==> config.mk <==
export PLATFORM = ihp-sg13g2
export DESIGN_NAME = tl_cntr_param
export DESIGN_NICKNAME = d
export VERILOG_FILES = /design/src/rtl/tl_pkg.sv /design/src/rtl/tl_rr_arbiter.sv /design/src/rtl/tl_cntr_param.sv
export SDC_FILE = /design/constraint.sdc
export NUM_CORES = 1
export LEC_CHECK = 0
export ABC_CLOCK_PERIOD_IN_PS = 1200
export BUFFER_PORTS_ARGS = -buffer_cell sg13g2_buf_4
export CORE_MARGIN = 20
export CORE_UTILIZATION = 54
export DETAILED_ROUTE_END_ITERATION = 12
export PLACE_DENSITY = 0.78
export SLEW_MARGIN = 20
export SYNTH_ARGS = -nofsm -noshare
export SYNTH_HDL_FRONTEND = slang
export SYNTH_SLANG_ARGS = --single-unit
==> constraint.sdc <==
create_clock -name clk -period 1.2 [get_ports clk]
set_input_delay 0.24 -clock clk [delete_from_list [all_inputs] [get_ports clk]]
set_output_delay 0.24 -clock clk [all_outputs]
set_load 0.005 [all_outputs]
==> src/rtl/tl_pkg.sv <==
// Shared definitions for the parametrised traffic light controller:
// lamp codes driven per approach and the controller state encoding.
package tl_pkg;

    localparam logic [1:0] TL_GREEN  = 2'b00;
    localparam logic [1:0] TL_YELLOW = 2'b01;
    localparam logic [1:0] TL_RED    = 2'b10;
    localparam logic [1:0] TL_OFF    = 2'b11;

    typedef enum logic [1:0] {
        ST_GREEN  = 2'd0,
        ST_YELLOW = 2'd1,
        ST_ALLRED = 2'd2,
        ST_FLASH  = 2'd3
    } tl_state_e;

endpackage

==> src/rtl/tl_rr_arbiter.sv <==
// Round-robin search for the next waiting approach after the current phase.
// The current phase itself is never a candidate, so "found" doubles as the
// "some other approach is requesting" indication.
module tl_rr_arbiter
    import tl_pkg::*;
#(
    parameter int N_DIR = 2,
    parameter int PH_W  = 3
) (
    input  logic [N_DIR-1:0] traffic,
    input  logic [PH_W-1:0]  phase,
    output logic [PH_W-1:0]  next_idx,
    output logic             found
);

    function automatic int wrap_idx(input logic [PH_W-1:0] p, input int k);
        int s;
        s = int'(p) + k;
        if (s >= N_DIR) s = s - N_DIR;
        return s;
    endfunction

    logic [N_DIR-1:0] shifted;

    // Scan from the farthest offset down so the nearest requester wins.
    always_comb begin
        next_idx = phase;
        found    = 1'b0;
        shifted  = '0;
        for (int k = N_DIR - 1; k >= 1; k--) begin
            shifted = traffic >> wrap_idx(phase, k);
            if (shifted[0]) begin
                next_idx = PH_W'(wrap_idx(phase, k));
                found    = 1'b1;
            end
        end
    end

endmodule

==> src/rtl/tl_cntr_param.sv <==
// Multi-approach traffic light controller with round-robin service,
// min/max green, yellow and all-red clearance, and a flashing maintenance mode.
//
// state     | meaning
// ----------+-------------------------------------------------------------
// ST_GREEN  | approach "phase" green, all others red
// ST_YELLOW | approach "phase" yellow for YELLOW_T cycles
// ST_ALLRED | every approach red for ALLRED_T cycles
// ST_FLASH  | maintenance: approach 0 blinks yellow, others blink red
module tl_cntr_param
    import tl_pkg::*;
#(
    parameter int N_DIR     = 2,
    parameter int PH_W      = 3,
    parameter int CNT_W     = 8,
    parameter int GREEN_MIN = 4,
    parameter int GREEN_MAX = 16,
    parameter int YELLOW_T  = 2,
    parameter int ALLRED_T  = 1,
    parameter int FLASH_T   = 4
) (
    input  logic                 clk,
    input  logic                 reset_n,
    input  logic [N_DIR-1:0]     traffic,
    input  logic                 flash_en,
    output logic [2*N_DIR-1:0]   lights,
    output logic [PH_W-1:0]      phase,
    output logic                 in_flash
);

    localparam logic [CNT_W-1:0] GMIN_M1 = CNT_W'(GREEN_MIN - 1);
    localparam logic [CNT_W-1:0] GMAX_M1 = CNT_W'(GREEN_MAX - 1);
    localparam logic [CNT_W-1:0] YEL_M1  = CNT_W'(YELLOW_T - 1);
    localparam logic [CNT_W-1:0] AR_M1   = CNT_W'((ALLRED_T == 0) ? 0 : ALLRED_T - 1);
    localparam logic [CNT_W-1:0] FL_M1   = CNT_W'(FLASH_T - 1);

    tl_state_e        state, nxt_state;
    logic [CNT_W-1:0] timer, nxt_timer;
    logic [CNT_W-1:0] fl_cnt, nxt_fl_cnt;
    logic [PH_W-1:0]  next_phase, nxt_next_phase, nxt_phase;
    logic             from_flash, nxt_from_flash;
    logic             blink, nxt_blink;
    logic             clr_exit;
    logic             own_req;
    logic [PH_W-1:0]  arb_idx;
    logic             arb_found;

    tl_rr_arbiter #(
        .N_DIR (N_DIR),
        .PH_W  (PH_W)
    ) u_arb (
        .traffic  (traffic),
        .phase    (phase),
        .next_idx (arb_idx),
        .found    (arb_found)
    );

    assign own_req = |(traffic & (N_DIR'(1) << phase));

    function automatic logic [2*N_DIR-1:0] decode(input tl_state_e st,
                                                  input logic [PH_W-1:0] ph,
                                                  input logic bl);
        logic [2*N_DIR-1:0] v;
        logic [1:0]         c;
        v = '0;
        for (int i = 0; i < N_DIR; i++) begin
            c = TL_RED;
            case (st)
                ST_GREEN:  if (PH_W'(i) == ph) c = TL_GREEN;
                ST_YELLOW: if (PH_W'(i) == ph) c = TL_YELLOW;
                ST_FLASH:  c = bl ? TL_OFF : ((i == 0) ? TL_YELLOW : TL_RED);
                default:   c = TL_RED;
            endcase
            v[2*i +: 2] = c;
        end
        return v;
    endfunction

    // Next-state, phase hand-over, blink and timer computation.
    always_comb begin
        nxt_state      = state;
        nxt_phase      = phase;
        nxt_next_phase = next_phase;
        nxt_from_flash = from_flash;
        nxt_blink      = blink;
        nxt_fl_cnt     = fl_cnt;
        clr_exit       = 1'b0;

        case (state)
            ST_GREEN: begin
                if (timer >= GMIN_M1 &&
                    (flash_en || (arb_found && (!own_req || timer >= GMAX_M1)))) begin
                    nxt_state      = ST_YELLOW;
                    nxt_next_phase = arb_found ? arb_idx : phase;
                end
            end
            ST_YELLOW: begin
                if (timer >= YEL_M1) begin
                    if (ALLRED_T == 0) clr_exit = 1'b1;
                    else               nxt_state = ST_ALLRED;
                end
            end
            ST_ALLRED: begin
                if (timer >= AR_M1) clr_exit = 1'b1;
            end
            default: begin
                if (!flash_en) begin
                    if (ALLRED_T == 0) begin
                        nxt_state = ST_GREEN;
                        nxt_phase = '0;
                    end else begin
                        nxt_state      = ST_ALLRED;
                        nxt_from_flash = 1'b1;
                    end
                end else if (fl_cnt == FL_M1) begin
                    nxt_fl_cnt = '0;
                    nxt_blink  = ~blink;
                end else begin
                    nxt_fl_cnt = fl_cnt + 1'b1;
                end
            end
        endcase

        // End of a clearance interval: flash wins, then a return from flash
        // restarts at approach 0, otherwise hand green to the latched winner.
        if (clr_exit) begin
            if (flash_en) begin
                nxt_state  = ST_FLASH;
                nxt_blink  = 1'b0;
                nxt_fl_cnt = '0;
            end else if (from_flash) begin
                nxt_state      = ST_GREEN;
                nxt_phase      = '0;
                nxt_from_flash = 1'b0;
            end else begin
                nxt_state = ST_GREEN;
                nxt_phase = next_phase;
            end
        end

        if (nxt_state != state)  nxt_timer = '0;
        else if (timer == '1)    nxt_timer = timer;
        else                     nxt_timer = timer + 1'b1;
    end

    // State registers and registered lamp/flag outputs with synchronous reset.
    always_ff @(posedge clk) begin
        if (!reset_n) begin
            state      <= ST_GREEN;
            phase      <= '0;
            timer      <= '0;
            next_phase <= '0;
            from_flash <= 1'b0;
            blink      <= 1'b0;
            fl_cnt     <= '0;
            in_flash   <= 1'b0;
            lights     <= decode(ST_GREEN, PH_W'(0), 1'b0);
        end else begin
            state      <= nxt_state;
            phase      <= nxt_phase;
            timer      <= nxt_timer;
            next_phase <= nxt_next_phase;
            from_flash <= nxt_from_flash;
            blink      <= nxt_blink;
            fl_cnt     <= nxt_fl_cnt;
            in_flash   <= (nxt_state == ST_FLASH);
            lights     <= decode(nxt_state, nxt_phase, nxt_blink);
        end
    end

endmodule
==> ihp-sg13g2_excerpts/config.mk <==
# Some lines of ihp-sg13g2/config.mk
# The design's config.mk overrides what is set with ?=.
export DONT_USE_CELLS += \
sg13g2_lgcp_1 \
sg13g2_sighold \
sg13g2_slgcp_1 \
sg13g2_dfrbp_2
export IO_PLACER_V ?= Metal2
export IO_PLACER_H ?= Metal3
export MIN_ROUTING_LAYER    ?= Metal2
export MAX_ROUTING_LAYER    ?= Metal5
==> ihp-sg13g2_excerpts/tech.lef <==
# Some lines of ihp-sg13g2/lef/sg13g2_tech.lef
LAYER Metal1
  TYPE ROUTING ;
  DIRECTION HORIZONTAL ;
  PITCH 0.42 ;
  WIDTH 0.16 ;
END Metal1
LAYER Metal2
  TYPE ROUTING ;
  DIRECTION VERTICAL ;
  PITCH 0.48 ;
  WIDTH 0.20 ;
END Metal2
LAYER Metal3
  TYPE ROUTING ;
  DIRECTION HORIZONTAL ;
  PITCH 0.42 ;
  WIDTH 0.20 ;
END Metal3
LAYER Metal4
  TYPE ROUTING ;
  DIRECTION VERTICAL ;
  PITCH 0.48 ;
  WIDTH 0.20 ;
END Metal4
LAYER Metal5
  TYPE ROUTING ;
  DIRECTION HORIZONTAL ;
  PITCH 0.42 ;
  WIDTH 0.20 ;
END Metal5
# Some lines of ihp-sg13g2/lef/sg13g2_stdcell.lef
SITE CoreSite
  CLASS CORE ;
  SIZE 0.48 BY 3.78 ;
END CoreSite
==> ihp-sg13g2_excerpts/setRC.tcl <==
# Some lines of ihp-sg13g2/setRC.tcl
# kohm/um and pF/um, for estimates until the routed wires are extracted.
set_layer_rc -layer Metal2 -resistance 2.53519E-03 -capacitance 1.69121E-04
set_layer_rc -layer Metal3 -resistance 1.54329E-03 -capacitance 1.82832E-04
set_layer_rc -layer Metal4 -resistance 6.31424E-04 -capacitance 1.66454E-04
set_layer_rc -layer Metal5 -resistance 6.84051E-04 -capacitance 8.57431E-05
set_wire_rc -signal -resistance 2.07259E-03 -capacitance 1.73072E-04
set_wire_rc -clock -resistance 2.48603E-03 -capacitance 1.44812E-04
==> ihp-sg13g2_excerpts/cells.lib <==
/* Parts of the Liberty data used for synthesis and timing (excerpt, values as in the source).
   Cells: for some kinds of gate, the type with the most total area after synthesis of the first
   run. Some cells of the worst setup path after synthesis of the first run are included. Some of
   that path's arcs have their delay table, with only the index points near the path's slews and
   loads. Where several tables fit an arc's edges, the slowest sets its delay; tables that set no
   delay on this path are left out. Further tables are examples, with their first few index points
   only. Other cells, attributes and tables are omitted. */
/* ihp-sg13g2/lib/sg13g2_stdcell_typ_1p20V_25C.lib */
library (sg13g2_stdcell_typ_1p20V_25C) {
  delay_model : table_lookup;
  capacitive_load_unit (1,pf);
  leakage_power_unit : "1pW";
  time_unit : "1ns";
  voltage_unit : "1V";
  input_threshold_pct_fall : 50;
  input_threshold_pct_rise : 50;
  nom_temperature : 25;
  nom_voltage : 1.2;
  output_threshold_pct_fall : 50;
  output_threshold_pct_rise : 50;
  slew_lower_threshold_pct_fall : 20;
  slew_lower_threshold_pct_rise : 20;
  slew_upper_threshold_pct_fall : 80;
  slew_upper_threshold_pct_rise : 80;
  operating_conditions (sg13g2_stdcell_typ_1p20V_25C) {
    process : 1;
    temperature : 25;
    voltage : 1.2;
  }
  lu_table_template (TIMING_DELAY_7x7ds1) {
    variable_1 : input_net_transition;
    variable_2 : total_output_net_capacitance;
  }
  power_lut_template (passive_POWER_7x1ds1) {
    variable_1 : input_transition_time;
  }
  cell (sg13g2_a21oi_1) {
    area : 9.072;
    cell_leakage_power : 114.477;
    pin (Y) {
      direction : "output";
      function : "!((A1*A2)+B1)";
    }
    pin (A1) {
      direction : "input";
      capacitance : 0.00301392;
    }
    pin (A2) {
      direction : "input";
      capacitance : 0.00304949;
    }
    pin (B1) {
      direction : "input";
      capacitance : 0.00287829;
    }
  }
  cell (sg13g2_dfrbpq_1) {
    area : 48.9888;
    cell_leakage_power : 510.516;
    pin (Q) {
      direction : "output";
      function : "IQ";
      timing () {
        related_pin : "CLK";
        timing_sense : non_unate;
        timing_type : rising_edge;
        cell_fall (TIMING_DELAY_7x7ds1) {
          index_1 ("0.0186, 0.0966");
          index_2 ("0.001, 0.0234, 0.039");
          values ( \
            "0.154285, 0.209118, 0.243731", \
            "0.191894, 0.246853, 0.281603" \
          );
        }
      }
    }
    pin (CLK) {
      direction : "input";
      capacitance : 0.00276968;
      internal_power () {
        rise_power (passive_POWER_7x1ds1) {
          index_1 ("0.0186, 0.0966");
          values ( \
            "0.0110468, 0.0106605" \
          );
        }
      }
    }
    pin (D) {
      direction : "input";
      capacitance : 0.00141962;
    }
    pin (RESET_B) {
      direction : "input";
      capacitance : 0.00508666;
    }
    ff (IQ,IQN) {
      clear : "RESET_B'";
      clocked_on : "CLK";
      next_state : "D";
    }
  }
  cell (sg13g2_mux2_1) {
    area : 18.144;
    cell_leakage_power : 246.339;
    pin (X) {
      direction : "output";
      function : "(!S*A0)+(S*A1)";
      timing () {
        related_pin : "S";
        timing_sense : negative_unate;
        timing_type : combinational;
        when : "(A0 * !A1)";
        cell_fall (TIMING_DELAY_7x7ds1) {
          index_1 ("0.0186, 0.0966");
          index_2 ("0.001, 0.0234, 0.039");
          values ( \
            "0.138607, 0.204684, 0.240811", \
            "0.171992, 0.237997, 0.274246" \
          );
        }
      }
    }
    pin (A0) {
      direction : "input";
      capacitance : 0.00278055;
    }
    pin (A1) {
      direction : "input";
      capacitance : 0.00288461;
    }
    pin (S) {
      direction : "input";
      capacitance : 0.00505031;
    }
  }
  cell (sg13g2_nand2_1) {
    area : 7.2576;
    cell_leakage_power : 81.2456;
    pin (Y) {
      direction : "output";
      function : "!(A*B)";
    }
    pin (A) {
      direction : "input";
      capacitance : 0.00288593;
    }
    pin (B) {
      direction : "input";
      capacitance : 0.00297812;
    }
  }
  cell (sg13g2_nand2_2) {
    area : 10.8864;
    pin (Y) {
      direction : "output";
      function : "!(A*B)";
      timing () {
        related_pin : "B";
        timing_sense : negative_unate;
        timing_type : combinational;
        cell_rise (TIMING_DELAY_7x7ds1) {
          index_1 ("0.0186, 0.0966");
          index_2 ("0.001, 0.0468");
          values ( \
            "0.0246127, 0.0903247", \
            "0.0487727, 0.133504" \
          );
        }
      }
    }
    pin (A) {
      direction : "input";
      capacitance : 0.00559162;
    }
    pin (B) {
      direction : "input";
      capacitance : 0.00571313;
    }
  }
  cell (sg13g2_or3_1) {
    area : 12.7008;
    pin (X) {
      direction : "output";
      function : "(A+B+C)";
      timing () {
        related_pin : "C";
        timing_sense : positive_unate;
        timing_type : combinational;
        cell_fall (TIMING_DELAY_7x7ds1) {
          index_1 ("0.0186, 0.0966, 0.174");
          index_2 ("0.001, 0.0234");
          values ( \
            "0.11264, 0.18736", \
            "0.141305, 0.216676", \
            "0.164365, 0.241043" \
          );
        }
      }
    }
    pin (A) {
      direction : "input";
      capacitance : 0.00259423;
    }
    pin (B) {
      direction : "input";
      capacitance : 0.00252763;
    }
    pin (C) {
      direction : "input";
      capacitance : 0.00240308;
    }
  }
  cell (sg13g2_or3_2) {
    area : 14.5152;
    pin (X) {
      direction : "output";
      function : "(A+B+C)";
      timing () {
        related_pin : "A";
        timing_sense : positive_unate;
        timing_type : combinational;
        cell_fall (TIMING_DELAY_7x7ds1) {
          index_1 ("0.0186, 0.0966");
          index_2 ("0.001, 0.0468");
          values ( \
            "0.167108, 0.257825", \
            "0.194383, 0.285691" \
          );
        }
      }
    }
    pin (A) {
      direction : "input";
      capacitance : 0.00258569;
    }
    pin (B) {
      direction : "input";
      capacitance : 0.00252154;
    }
    pin (C) {
      direction : "input";
      capacitance : 0.00239671;
    }
  }
  cell (sg13g2_or4_1) {
    area : 14.5152;
    pin (X) {
      direction : "output";
      function : "(A+B+C+D)";
      timing () {
        related_pin : "B";
        timing_sense : positive_unate;
        timing_type : combinational;
        cell_fall (TIMING_DELAY_7x7ds1) {
          index_1 ("0.0186, 0.0966");
          index_2 ("0.001, 0.0234");
          values ( \
            "0.181325, 0.268258", \
            "0.207851, 0.294941" \
          );
        }
      }
    }
    pin (A) {
      direction : "input";
      capacitance : 0.00258785;
    }
    pin (B) {
      direction : "input";
      capacitance : 0.00249715;
    }
    pin (C) {
      direction : "input";
      capacitance : 0.00246439;
    }
    pin (D) {
      direction : "input";
      capacitance : 0.00238229;
    }
  }
}
* The excerpt's cells in the synthesized netlist of the first run
Instances and area:
- dfrbpq_1 | number 31, total area 1518.7 um2
- mux2_1 | number 12, total area 217.7 um2
- nand2_1 | number 23, total area 166.9 um2
- a21oi_1 | number 16, total area 145.2 um2
- or4_1 | number 3, total area 43.5 um2
- nand2_2 | number 2, total area 21.8 um2
- or3_2 | number 1, total area 14.5 um2
- or3_1 | number 1, total area 12.7 um2
- other types (27) | number 102, total area 1028.7 um2
- total | number 191, total area 3169.7 um2

* Cell delays on the worst setup path before layout of the first run
No wires, ideal clock.
Start of the path: path type reg2reg, launch clock arrival 0.0000 ns
Arcs:
- dfrbpq_1 | arc CLK->Q, edge in and out rise->fall, slew at the input 0.0000 ns, load 0.0160 pF, arc delay 0.1820 ns, output arrival 0.1820 ns
- or4_1 | arc B->X, edge in and out fall->fall, slew at the input 0.0575 ns, load 0.0132 pF, arc delay 0.2418 ns, output arrival 0.4238 ns
- or3_1 | arc C->X, edge in and out fall->fall, slew at the input 0.0745 ns, load 0.0084 pF, arc delay 0.1580 ns, output arrival 0.5819 ns
- or3_2 | arc A->X, edge in and out fall->fall, slew at the input 0.0507 ns, load 0.0168 pF, arc delay 0.2097 ns, output arrival 0.7916 ns
- nand2_2 | arc B->Y, edge in and out fall->rise, slew at the input 0.0627 ns, load 0.0159 pF, arc delay 0.0631 ns, output arrival 0.8547 ns
- mux2_1 | arc S->X, edge in and out rise->fall, slew at the input 0.0529 ns, load 0.0014 pF, arc delay 0.1545 ns, output arrival 1.0092 ns
At the end point: arrival 1.0092 ns, data required time 1.0784 ns, setup slack 0.0692 ns

==> summary by stage, run 1 <==
Status
The flow ran to the end, but the final reports show violations. The checks that failed: negative setup slack.

Hold path
The startpoint of the lowest-slack hold path is reset_n. The number of instances on the worst hold path is 2. The worst hold-check path type is in2reg.

For hold timing, the worst endpoint is fl_cnt[0]$_SDFF_PN0_.

Critical path
At the worst endpoint, the arrival time is 1.32 ns. The register-to-register setup slack is -0.02 ns. The reg-to-reg critical path startpoint is timer[4]$_SDFFE_PP0N_. The endpoint identified for the worst register-to-register timing path is timer[7]$_SDFFE_PP0N_. The required time of the worst setup path is 1.30 ns. Measured in cells, the most critical reg-to-reg path has a length of 6. The type of element launching the critical path is a register.

The startpoint-to-endpoint class of the critical path is reg2reg. The worst setup path is captured at a register. The maximum fanout along the worst path is 5.

Synthesis
The count of different cell masters after synthesis is 35. dfrbpq_1 takes more of the synthesized area than any other cell. Each instance of the synthesized netlist takes up on average 16.6 um^2. The number of synthesized register bits is 31.

The share of the synthesized area in the top cell type is 47.9%. The post-synth design cell area is 3170 um^2. The post-synthesis instance total is 191.

For this run, the number of Yosys warnings is 1. The part of the Yosys area used for sequential elements is 47.9%. The most used flip-flop cell after synthesis is dfrbpq_1. Ranked by total cell area, the synthesized netlist is headed by dfrbpq_1 48%, mux2_1 6.9%, nand2_1 5.3%, a21oi_1 4.6%, o21ai_1 3.7%.

Place
The worst setup slack after placement is -0.0526 ns. The count of buffers added on input and output ports is 12. Counting tap cells, the placed design contains a total of 252 instances. The HPWL after detailed placement is 4.27 mm. The weighted congestion at the end of routability-driven global placement is 0.472.

Clock tree
The insertion delay of the later-clocked pin in the worst-skew pair is 0.21 ns. After clock tree synthesis, the clock-pin slew on the worst setup and hold paths is 0.04 ns. The TritonCTS clock tree is built. The clock sink count is 31. In this run, CTS created clock tree buffers numbering 9. The maximum buffer depth of the clock tree is 2. Hold repair after CTS inserted 0 buffers. The CTS root buffer is buf_4. The H-tree was split into 3 levels.

Die
The number of placement rows is 19. The initial utilization of the core area, before any placement, comes to 57.8%. The height of the die is 117 um. The floorplan step defined a die boundary enclosing 13,600 um^2. The core region is 5480 um^2. The I/O pin count is 13. The horizontal die dimension is 117 um.

The number of tap cells inserted is 0.

Layout
The final-layout fill cell count is 258. The area growth from synthesis to layout is 24.7%. The number of diodes added for antenna fixing is 0. The count of cells in the finished layout, fillers not included, comes to 272. The share of cells above drive strength 1 is 16.2%. The total number of nets in the final design is 278.

Timing
Counting I/O delays and the setup requirement, the final critical path takes 1.22 ns. The total count of hold-check failures in the final report is 0. Setup repair after global routing could not meet its margin everywhere. For the pin with the worst max-slew slack, the measured transition is 0.202 ns. Summed over all failing endpoints, the final setup total negative slack is -0.0581 ns. The final critical path takes up 101% of the cycle. Static timing analysis puts the maximum clock frequency at 821 MHz.

The hold slack is 0.198 ns. The max-fanout violation count was 0. The final max-slew violation count was 0.

Between clock sinks in the finished design, the worst skew comes to 0.00507 ns. The headroom to the max-slew limit is 91.9%. The minimum setup slack in the final design is -0.0177 ns.

Setup violations remaining at the end of the flow were counted as 7.

Pwr
The maximum vdd drop is 8.37 mV. The leakage power is 116 nW. The total power is 2.20 mW.

For this design the ratio of total power to cell area is 557 nW/um^2.

Route
The detailed-route DRC error count is 0. Once detail routing completed, the nets flagged for antenna violations numbered 0. The first TritonRoute pass finished after 4 iterations. The detailed router placed 1,625 vias in this run. The final wirelength is 5.56 mm.

After detailed routing, the average wire length per cell comes to 20.4 um. For this block, the initial DRC count from the detailed router was 158. The number of vias per cell is 5.97.

GRT
The via count of the first global-routing pass was 1,560. In the global route stage, overall resource usage came out at 5.96%. The largest net degree at the start of global routing is 9.

The remaining global-route overflow is 0. The number of antenna violations at the first check in global routing was 0. The first-pass GRT wire length is 9.10 mm.

Job
Max-cap violations in this run came to 0.
sequential cells by signal, indices dropped and copies added, names as in the netlist:
signal and flops:
next_phase 3, blink 1, from_flash 1, lights 4, fl_cnt 8, phase 3, state 2, timer 8
in_flash 1
synthesized netlist by cell type (2+ instances only):
cell type / n
dfrbpq_1: 31
nand4_1: 3
nand3_1: 11
nor2_2: 2
a21oi_1: 16
nor3_1: 2
mux2_1: 12
a21o_1: 2
nand2b_1: 6
or4_1: 3
nor2_1: 14
a221oi_1: 5
or2_1: 6
o21ai_1: 13
and2_1: 11
a22oi_1: 2
nand3b_1: 3
inv_1: 3
and4_1: 5
nand2_2: 2
buf_1: 2
nand2_1: 23
nor4_2: 2
cell families (layout without fill, tap and decap cells):
family | count (synthesis) | after routing | synth area share [%]
and+or+nand+nor | 100 | 100 | 30.2
AOI/OAI and AO/OA | 38 | 38 | 12.1
DFF | 31 | 31 | 47.9
muxes | 12 | 12 | 6.87
buffers and inverters | 9 | 60 | 2.69
other | 1 | 31 | 0.229
cell usage in the layout (no fill, tap or decap):
cell type and n:
buf_4 21, a21oi_1 13, and3_1 1, and3_2 1, or3_1 1, nand3b_1 3
nand3_1 11, nor4_1 1, nand2b_1 6, o21ai_1 13, or3_2 1, buf_1 29
nand2_2 2, buf_8 2, and4_1 5, nor2b_1 1, a22oi_1 2, inv_1 4
a21oi_2 3, a21o_1 2, nor3_1 1, tiehi 31, dfrbpq_2 3, or2_1 6
nor2_2 3, nand4_1 3, dfrbpq_1 28, buf_2 3, nor3_2 2, a221oi_1 5
nand2_1 23, and2_1 11, nor4_2 2, nor2_1 13, mux2_1 12, inv_2 1
or4_1 3
where the power goes:
group          internal, mW  switching, mW
logic                 0.101          0.121
clock network         0.276          0.242
registers              1.44         0.0228
total                  1.81          0.386
worst max-delay path, cell delays in order, from the launching register on:
cell      delay [ns]
dfrbpq_1        0.18
or4_1           0.23
or3_1           0.18
or3_2           0.21
nand2_2         0.09
buf_8           0.09
and4_1          0.12
what timing repair did:
item,4_1_cts,5_1_grt
setup buffers,0,10
resized for setup,0,10
endpoints found under the setup margin,0,13
through the flow:
stage                     util, %  instance area (um^2)
after CTS                    69.9                  3830
after detailed placement     67.4                  3690
after global routing         72.1                  3950
after floorplan                 -                  3390
final                        72.1                  3950
after global placement       67.4                  3690
per-layer routing:
metal	global-route usage (%)	wire length, um	up-vias
Metal1	-	-	844
Metal2	15.5	3010	729
Metal3	9.08	2330	52
Metal4	0.104	220	0
Metal5	0	0	-
worst max-delay path by stage:
| stage | from | end | slack, ns | depth (start not counted) |
|---|---|---|---|---|
| after floorplan | timer[4]$_SDFFE_PP0N_ | next_phase[1]$_SDFFE_PN0P_ | 0.07 | 5 |
| after global placement | traffic[0] | timer[5]$_SDFFE_PP0N_ | 0.01 | 7 |
| after detailed placement | traffic[0] | timer[6]$_SDFFE_PP0N_ | -0.05 | 7 |
| after CTS | phase[2]$_SDFF_PN0_ | timer[6]$_SDFFE_PP0N_ | 0.02 | 6 |
| after global routing | timer[5]$_SDFFE_PP0N_ | timer[6]$_SDFFE_PP0N_ | -0.09 | 7 |
| final | timer[4]$_SDFFE_PP0N_ | timer[7]$_SDFFE_PP0N_ | -0.02 | 6 |
layout make-up:
type	count	area (um^2)	share of cell area (%)
repair buffers	46	459	11.6
tie cells	31	225	5.69
inverters	4	23.6	0.597
clock inverters	1	5.44	0.138
clock buffers	9	131	3.30
flip-flops and latches	31	1520	38.5
multi-input cells	150	1590	40.1
Note: power is estimated with default switching activity, not from simulation.
==> run 2, diff against run 1 <==
--- a/config.mk
+++ b/config.mk
@@ -5,12 +5,12 @@
 export SDC_FILE = /design/constraint.sdc
 export NUM_CORES = 1
 export LEC_CHECK = 0
-export ABC_CLOCK_PERIOD_IN_PS = 1200
+export ABC_CLOCK_PERIOD_IN_PS = 1280
 export BUFFER_PORTS_ARGS = -buffer_cell sg13g2_buf_4
 export CORE_MARGIN = 20
-export CORE_UTILIZATION = 54
+export CORE_UTILIZATION = 59
 export DETAILED_ROUTE_END_ITERATION = 12
-export PLACE_DENSITY = 0.78
+export PLACE_DENSITY = 0.8
 export SLEW_MARGIN = 20
 export SYNTH_ARGS = -nofsm -noshare
 export SYNTH_HDL_FRONTEND = slang
==> constraint.sdc (replaced) <==
create_clock -name clk -period 1.28 [get_ports clk]
set_input_delay 0.256 -clock clk [delete_from_list [all_inputs] [get_ports clk]]
set_output_delay 0.256 -clock clk [all_outputs]
set_load 0.005 [all_outputs]
==> summary by stage, run 2 (same netlist as run 1, synthesis figures left out) <==
Status
The flow ran to the end, and the final reports show no timing, DRC or antenna violations.

Pwr
The total power is 2.04 mW (-7.2%). The power per cell area is 532 nW/um^2 (-4.4%). The leakage power is 89.7 nW (-23%). The maximum vdd drop is 3.13 mV (-63%).

Critical path
The data arrival time of the critical path is 1.30 ns (-0.02 ns). The delay of the slowest cell on the worst path is 0.24 ns (about the same). The maximum fanout along the worst path is 6 (+1). The setup path with the least slack is of type reg2reg. The required time of the worst setup path was 1.36 ns (+0.06 ns).

The kind of end point of the critical path is a register. The signal on the critical path passes through nor2_1 > a221oi_1 > or4_1 > o21ai_1 > buf_2 > a221oi_1. The type of element launching the critical path is a register. The category of cells accounting for the largest share of critical-path delay is simple AND/OR/NAND/NOR gates.

The total buffers and inverters traversed by the critical path is 1 (unchanged). For this design, the slowest cell found on the critical path is or4_1. The cell occurring most often along the worst timing path is a221oi_1.

Route
The via count of the routed design came to 1,590 (-2.2%). The routed wire length on Metal4 is 342 um (+55%). The sum of routed wire segments on Metal2 is 2.81 mm (-6.7%). The detail-routed net length per standard cell is 21.8 um (+6.8%). The total Metal3 wirelength after detailed routing was 2.59 mm (+11%). The remaining antenna violation count after routing came to 0 (unchanged). The detailed-route DRC error count is 0 (unchanged). The total iterations of the first detailed-routing run is 4 (unchanged). The number of vias per cell is 6.05 (+1.2%).

The final wirelength is 5.74 mm (+3.3%). The number of DRC markers after the initial detailed-route iteration is 149 (-5.7%).

Timing
The final max-slew violation count came to 0 (unchanged). The measured slew at the worst slew-check pin came to 0.224 ns (+0.0225 ns). The headroom to the max-slew limit was 91.1% (-0.90 points). Setup repair after global routing could not meet its margin everywhere. The ratio of final minimum period to clock period came to 95.3% (-6.2 points). The number of endpoints failing setup at the final stage is 0 (-7). The highest achievable clock rate is 820 MHz (-0.18%). The max-fanout violation count is 0 (unchanged). The clock period minus final worst setup slack is 1.22 ns (+0.00216 ns).

The final worst clock skew came to 0.00773 ns (+0.00267 ns). The total count of hold-check failures in the final report is 0 (unchanged).

GRT
The first-pass GRT wire length is 9.79 mm (+7.6%). The number of antenna violations at the first check in global routing is 0 (unchanged). The via count of the first global-routing pass was 1,679 (+7.6%).

The total track usage is 6.95% (+0.99 points). The largest net degree at the start of global routing is 9 (unchanged). The remaining global-route overflow came to 0 (unchanged).

Clock tree
The cell sitting at the root of the clock tree is a buf_4. The insertion delay of the later-clocked pin in the worst-skew pair was 0.22 ns (about the same). The clock sink count is 31 (unchanged). The number of buffers created by CTS came to 9 (unchanged).

TritonCTS built the clock tree. The clock input transition at the sequential cells of the worst setup and hold paths is 0.04 ns (about the same). The maximum buffer depth of the clock tree is 2 (unchanged).

The number of H-tree levels is 3 (unchanged).

Layout
The top cell types in the final layout, fill and taps aside, are 31 x tiehi, 30 x dfrbpq_1, 23 x nand2_1. The area of all placed cells without fillers was 3840 um^2 (-2.9%). The most frequent standard cell in the layout excluding fill and tap cells is tiehi. The largest registers in the layout are fl_cnt (8), timer (8), lights (4). The final core utilization is 77.3% (+5.2 points).

The share of cells above drive strength 1 is 14.1% (-2.1 points). The number of diodes added for antenna fixing is 0 (unchanged). The relative area change from synthesis to final layout is 21.1%. The total number of nets in the final design was 269 (-3.2%).

Die
The die outline area is 12,800 um^2 (-5.6%). The area of the placeable core was 4960 um^2 (-9.4%). The height of the die is 113 um (-2.8%).

The horizontal die dimension came to 113 um (-2.8%). The effective utilization at floorplan is 63.9% (+6.0 points). The I/O pin count is 13 (unchanged).

The number of placement rows is 18 (-1). The number of tap cells inserted was 0 (unchanged).

Place
The placed standard-cell area came to 3650 um^2 (-1.2%). The half-perimeter wire length after detailed placement came to 4.45 mm (+4.2%). The count of buffers from port buffering is 12 (unchanged).

The weighted congestion at the end of routability-driven global placement is 0.503 (+6.7%).

Job
The reported max-cap violation count was 0 (unchanged).

Hold path
In this run the worst hold path is classified as in2reg.
## run 2: changes by cell type in the layout (fill, tap and decap cells not counted), moves of 2 or more
cell | before | now
a21oi_2 | 3 | 1
dfrbpq_2 | 3 | 1
dfrbpq_1 | 28 | 30
buf_1 | 29 | 22
buf_8 | 2 | 0
a21oi_1 | 13 | 15
## run 2: final timing paths
check | start | end | slack, ns | depth (start not counted)
worst min-delay path | reset_n | from_flash$_SDFF_PN0_ | 0.20 | 2
worst max register to register | phase[2]$_SDFF_PN0_ | timer[1]$_SDFFE_PP0N_ | 0.06 | 6
worst max-delay path | phase[2]$_SDFF_PN0_ | timer[1]$_SDFFE_PP0N_ | 0.06 | 6
worst min register to register | next_phase[0]$_SDFFE_PN0P_ | next_phase[0]$_SDFFE_PN0P_ | 0.30 | 2
## run 2: area by class of cell
class                      count  area, um^2
multi-input combinational    150        1570
sequential                    31        1520
tie                           31         225
fill                         219        1130
timing repair buffer          37         367
clock inverter                 1        5.44
clock buffer                   9         131
inverter                       4        23.6
## run 2: worst register-to-register path, stage by stage (launching register included)
cell      delay (ns)
dfrbpq_2        0.22
nor2_1          0.14
a221oi_1        0.15
or4_1           0.24
o21ai_1         0.12
buf_2           0.14
a221oi_1        0.08
## run 2: what timing repair did
action                     CTS  global route
resized for setup            0             4
hold buffers                 0             0
setup buffers                0             5
setup endpoints to repair    0            11
hold endpoints to repair     0             0
## run 2: stage by stage
stage               hold slack [ns]  TNS [ns]  std cells  setup slack (ns)
floorplan                     0.267         0        221             0.149
global placement              0.301         0        248            0.0850
detailed placement            0.289         0        248            0.0305
CTS                           0.196         0        258            0.0286
global route                  0.183   -0.0711        263           -0.0285
finish                        0.202         0        263            0.0601
## run 2: power by group
part / internal (mW) / switching [mW]
Sequential: 1.35 / 0.0199
Clock: 0.259 / 0.221
Combinational: 0.0817 / 0.113
## run 2: routing by layer
layer   GRT usage [%]  part of all wire (%)  vias to the layer above
Metal5              0                  0.10                        -
Metal2           17.6                    49                      694
Metal3           10.9                    45                       66
Metal4          0.191                   6.0                        4
Metal1              -                     -                      826
==> run 3, diff against run 2 <==
--- a/config.mk
+++ b/config.mk
@@ -5,12 +5,13 @@
 export SDC_FILE = /design/constraint.sdc
 export NUM_CORES = 1
 export LEC_CHECK = 0
-export ABC_CLOCK_PERIOD_IN_PS = 1280
+export ABC_CLOCK_PERIOD_IN_PS = 1000
 export BUFFER_PORTS_ARGS = -buffer_cell sg13g2_buf_4
 export CORE_MARGIN = 20
-export CORE_UTILIZATION = 59
+export CORE_UTILIZATION = 54
 export DETAILED_ROUTE_END_ITERATION = 12
-export PLACE_DENSITY = 0.8
+export GPL_TIMING_DRIVEN = 0
+export PLACE_DENSITY = 0.78
 export SLEW_MARGIN = 20
 export SYNTH_ARGS = -nofsm -noshare
 export SYNTH_HDL_FRONTEND = slang
==> constraint.sdc (replaced) <==
create_clock -name clk -period 1 [get_ports clk]
set_input_delay 0.2 -clock clk [delete_from_list [all_inputs] [get_ports clk]]
set_output_delay 0.2 -clock clk [all_outputs]
set_load 0.005 [all_outputs]
==> summary by stage, run 3 (same netlist as run 1, synthesis figures left out) <==
Layout
The share of cells above drive strength 1 is 26.8% (+13 points). In the final layout, the registers with the most flip-flops are fl_cnt (8), timer (8), lights (4). The area of all placed cells without fillers is 4270 um^2 (+11%). The number of diodes added for antenna fixing is 0 (unchanged).

The area growth from synthesis to layout is 34.7%. The total number of nets in the final design was 291 (+8.2%). In the layout the commonest cells are 36 x buf_1, 31 x tiehi, 25 x buf_4.

The final-layout fill cell count was 225 (+2.7%). Leaving out fill and tap cells, the most frequent cell in the layout is buf_1. The final core utilization is 77.9% (+0.62 points).

Critical path
The data arrival time of the critical path is 1.28 ns (-0.02 ns). The startpoint-to-endpoint class of the critical path is reg2reg. The required time of the worst setup path is 1.08 ns (-0.28 ns). The register-to-register setup slack was -0.21 ns (-0.27 ns).

The maximum fanout along the worst path was 3 (-3). The kind of end point of the critical path is a register. The type of element launching the critical path is a register.

Route
The number of DRC markers after the initial detailed-route iteration was 236 (+58%). The remaining antenna violation count after routing is 0 (unchanged). The final wirelength is 6.34 mm (+10%).

The via count of the routed design is 1,728 (+8.7%). The routed wire length on Metal4 came to 412 um (+20%). The sum of routed wire segments on Metal2 came to 3.35 mm (+19%). The total iterations of the first detailed-routing run was 4 (unchanged). The total Metal3 wirelength after detailed routing is 2.57 mm (-0.54%). The number of vias per cell is 5.94 (-1.8%). The detailed-route DRC error count came to 0 (unchanged).

The detail-routed net length per standard cell is 21.8 um (-0.23%).

Clock tree
The number of H-tree levels was 3 (unchanged). CTS placed an instance of buf_4 at the clock tree root. The clock input transition at the sequential cells of the worst setup and hold paths was 0.04 ns (about the same). The insertion delay of the later-clocked pin in the worst-skew pair came to 0.22 ns (about the same).

The number of buffers created by CTS came to 9 (unchanged). The TritonCTS clock tree is built. The maximum buffer depth of the clock tree is 2 (unchanged). The clock sink count is 31 (unchanged).

GRT
The largest net degree at the start of global routing was 9 (unchanged). The total track usage is 6.41% (-0.55 points). The first-pass GRT wire length is 9.78 mm (-0.15%).

The number of antenna violations at the first check in global routing is 0 (unchanged). The remaining global-route overflow is 0 (unchanged). The via count of the first global-routing pass is 1,629 (-3.0%).

Timing
The final worst clock skew is 0.00821 ns (+0.000474 ns). The highest achievable clock rate is 830 MHz (+1.2%). The ratio of final minimum period to clock period is 121% (+25 points).

The clock period minus final worst setup slack was 1.21 ns (-0.0145 ns). The number of endpoints failing setup at the final stage is 21 (+21). The total count of hold-check failures in the final report was 0 (unchanged). The minimum setup slack in the final design is -0.205 ns (-0.266 ns). The headroom to the max-slew limit is 91.5% (+0.43 points). The max-fanout violation count is 0 (unchanged). The final max-slew violation count is 0 (unchanged). The measured slew at the worst slew-check pin came to 0.214 ns (-0.0109 ns). Setup repair after global routing could not meet its margin everywhere. The total negative slack was -3.06 ns (-3.06 ns).

Place
The count of buffers from port buffering is 12 (unchanged). The placed standard-cell area came to 3610 um^2 (-1.1%). The worst setup slack after placement is -0.404 ns (-0.434 ns). The weighted congestion at the end of routability-driven global placement is 0.472 (-6.2%). The half-perimeter wire length after detailed placement came to 4.20 mm (-5.8%).

Die
The area of the placeable core came to 5480 um^2 (+10%). The die outline area came to 13,600 um^2 (+5.9%). The horizontal die dimension was 117 um (+2.9%).

The number of placement rows is 19 (+1). The number of tap cells inserted was 0 (unchanged). The I/O pin count was 13 (unchanged). The height of the die is 117 um (+2.9%).

The effective utilization at floorplan came to 57.8% (-6.0 points).

Status
The flow ran to the end, but the final reports show violations. The checks that failed: negative setup slack.

Pwr
The maximum vdd drop is 7.72 mV (+150%). The leakage power is 106 nW (+19%). The power per cell area is 654 nW/um^2 (+23%). The total power is 2.79 mW (+37%).

Hold path
The worst hold path belongs to the class in2reg.

Job
The reported max-cap violation count came to 0 (unchanged).
run 3: changes by cell type in the layout (fill, tap and decap cells not counted), moves of 3 or more:
| cell | delta |
|---|---|
| buf_1 | +14 |
| dfrbpq_1 | -9 |
| dfrbpq_2 | +9 |
| a21oi_1 | -8 |
| a21oi_2 | +8 |
| buf_2 | +7 |
| nor2_1 | -4 |
| nor2_2 | +4 |
| buf_4 | +3 |
| buf_8 | +3 |
run 3: final cells by class:
class | count | area [um^2] | area share (%)
clock buffers | 15 | 174 | 4.08
inverters | 4 | 23.6 | 0.552
repair buffers | 55 | 593 | 13.9
flip-flops and latches | 31 | 1540 | 36.0
plain buffers | 4 | 54.4 | 1.27
tie cells | 31 | 225 | 5.27
clock inverters | 1 | 5.44 | 0.127
multi-input cells | 150 | 1660 | 38.8
run 3: path summary, 6_finish.rpt:
kind,from,end,depth (start not counted)
hold / removal,reset_n,lights[1]$_SDFF_PN0_,3
setup reg to reg,timer[4]$_SDFFE_PP0N_,timer[1]$_SDFFE_PP0N_,6
hold reg to reg,next_phase[0]$_SDFFE_PN0P_,next_phase[0]$_SDFFE_PN0P_,2
setup / recovery,timer[4]$_SDFFE_PP0N_,timer[1]$_SDFFE_PP0N_,6
run 3: timing repair:
item	in CTS	in global routing
hold buffers	0	0
hold endpoints to repair	0	0
setup endpoints to repair	28	26
gates resized for setup	21	18
setup buffers	26	15
pin swaps	19	15
run 3: worst max-delay path, stage by stage (launching register included):
cell,delay [ns]
dfrbpq_2,0.19
or4_1,0.24
or3_1,0.18
nor3_2,0.13
o21ai_1,0.08
buf_2,0.10
a221oi_1,0.15
run 3: metrics by stage:
step | std cells | hold WS [ns]
final | 291 | 0.166
after detailed placement | 238 | 0.283
after global placement | 233 | 0.284
after floorplan | 221 | 0.267
after CTS | 279 | 0.162
after global routing | 291 | 0.145
run 3: report_power, final:
part	internal (mW)	switching, mW
Clock	0.399	0.320
Combinational	0.149	0.175
Sequential	1.73	0.0241
run 3: per-layer routing:
layer   track usage (%)  share of wire (%)  up-vias
Metal5                0                  0        -
Metal3             9.26                 41       73
Metal1                -                  -      871
Metal4            0.138                6.5        0
Metal2             17.3                 53      784
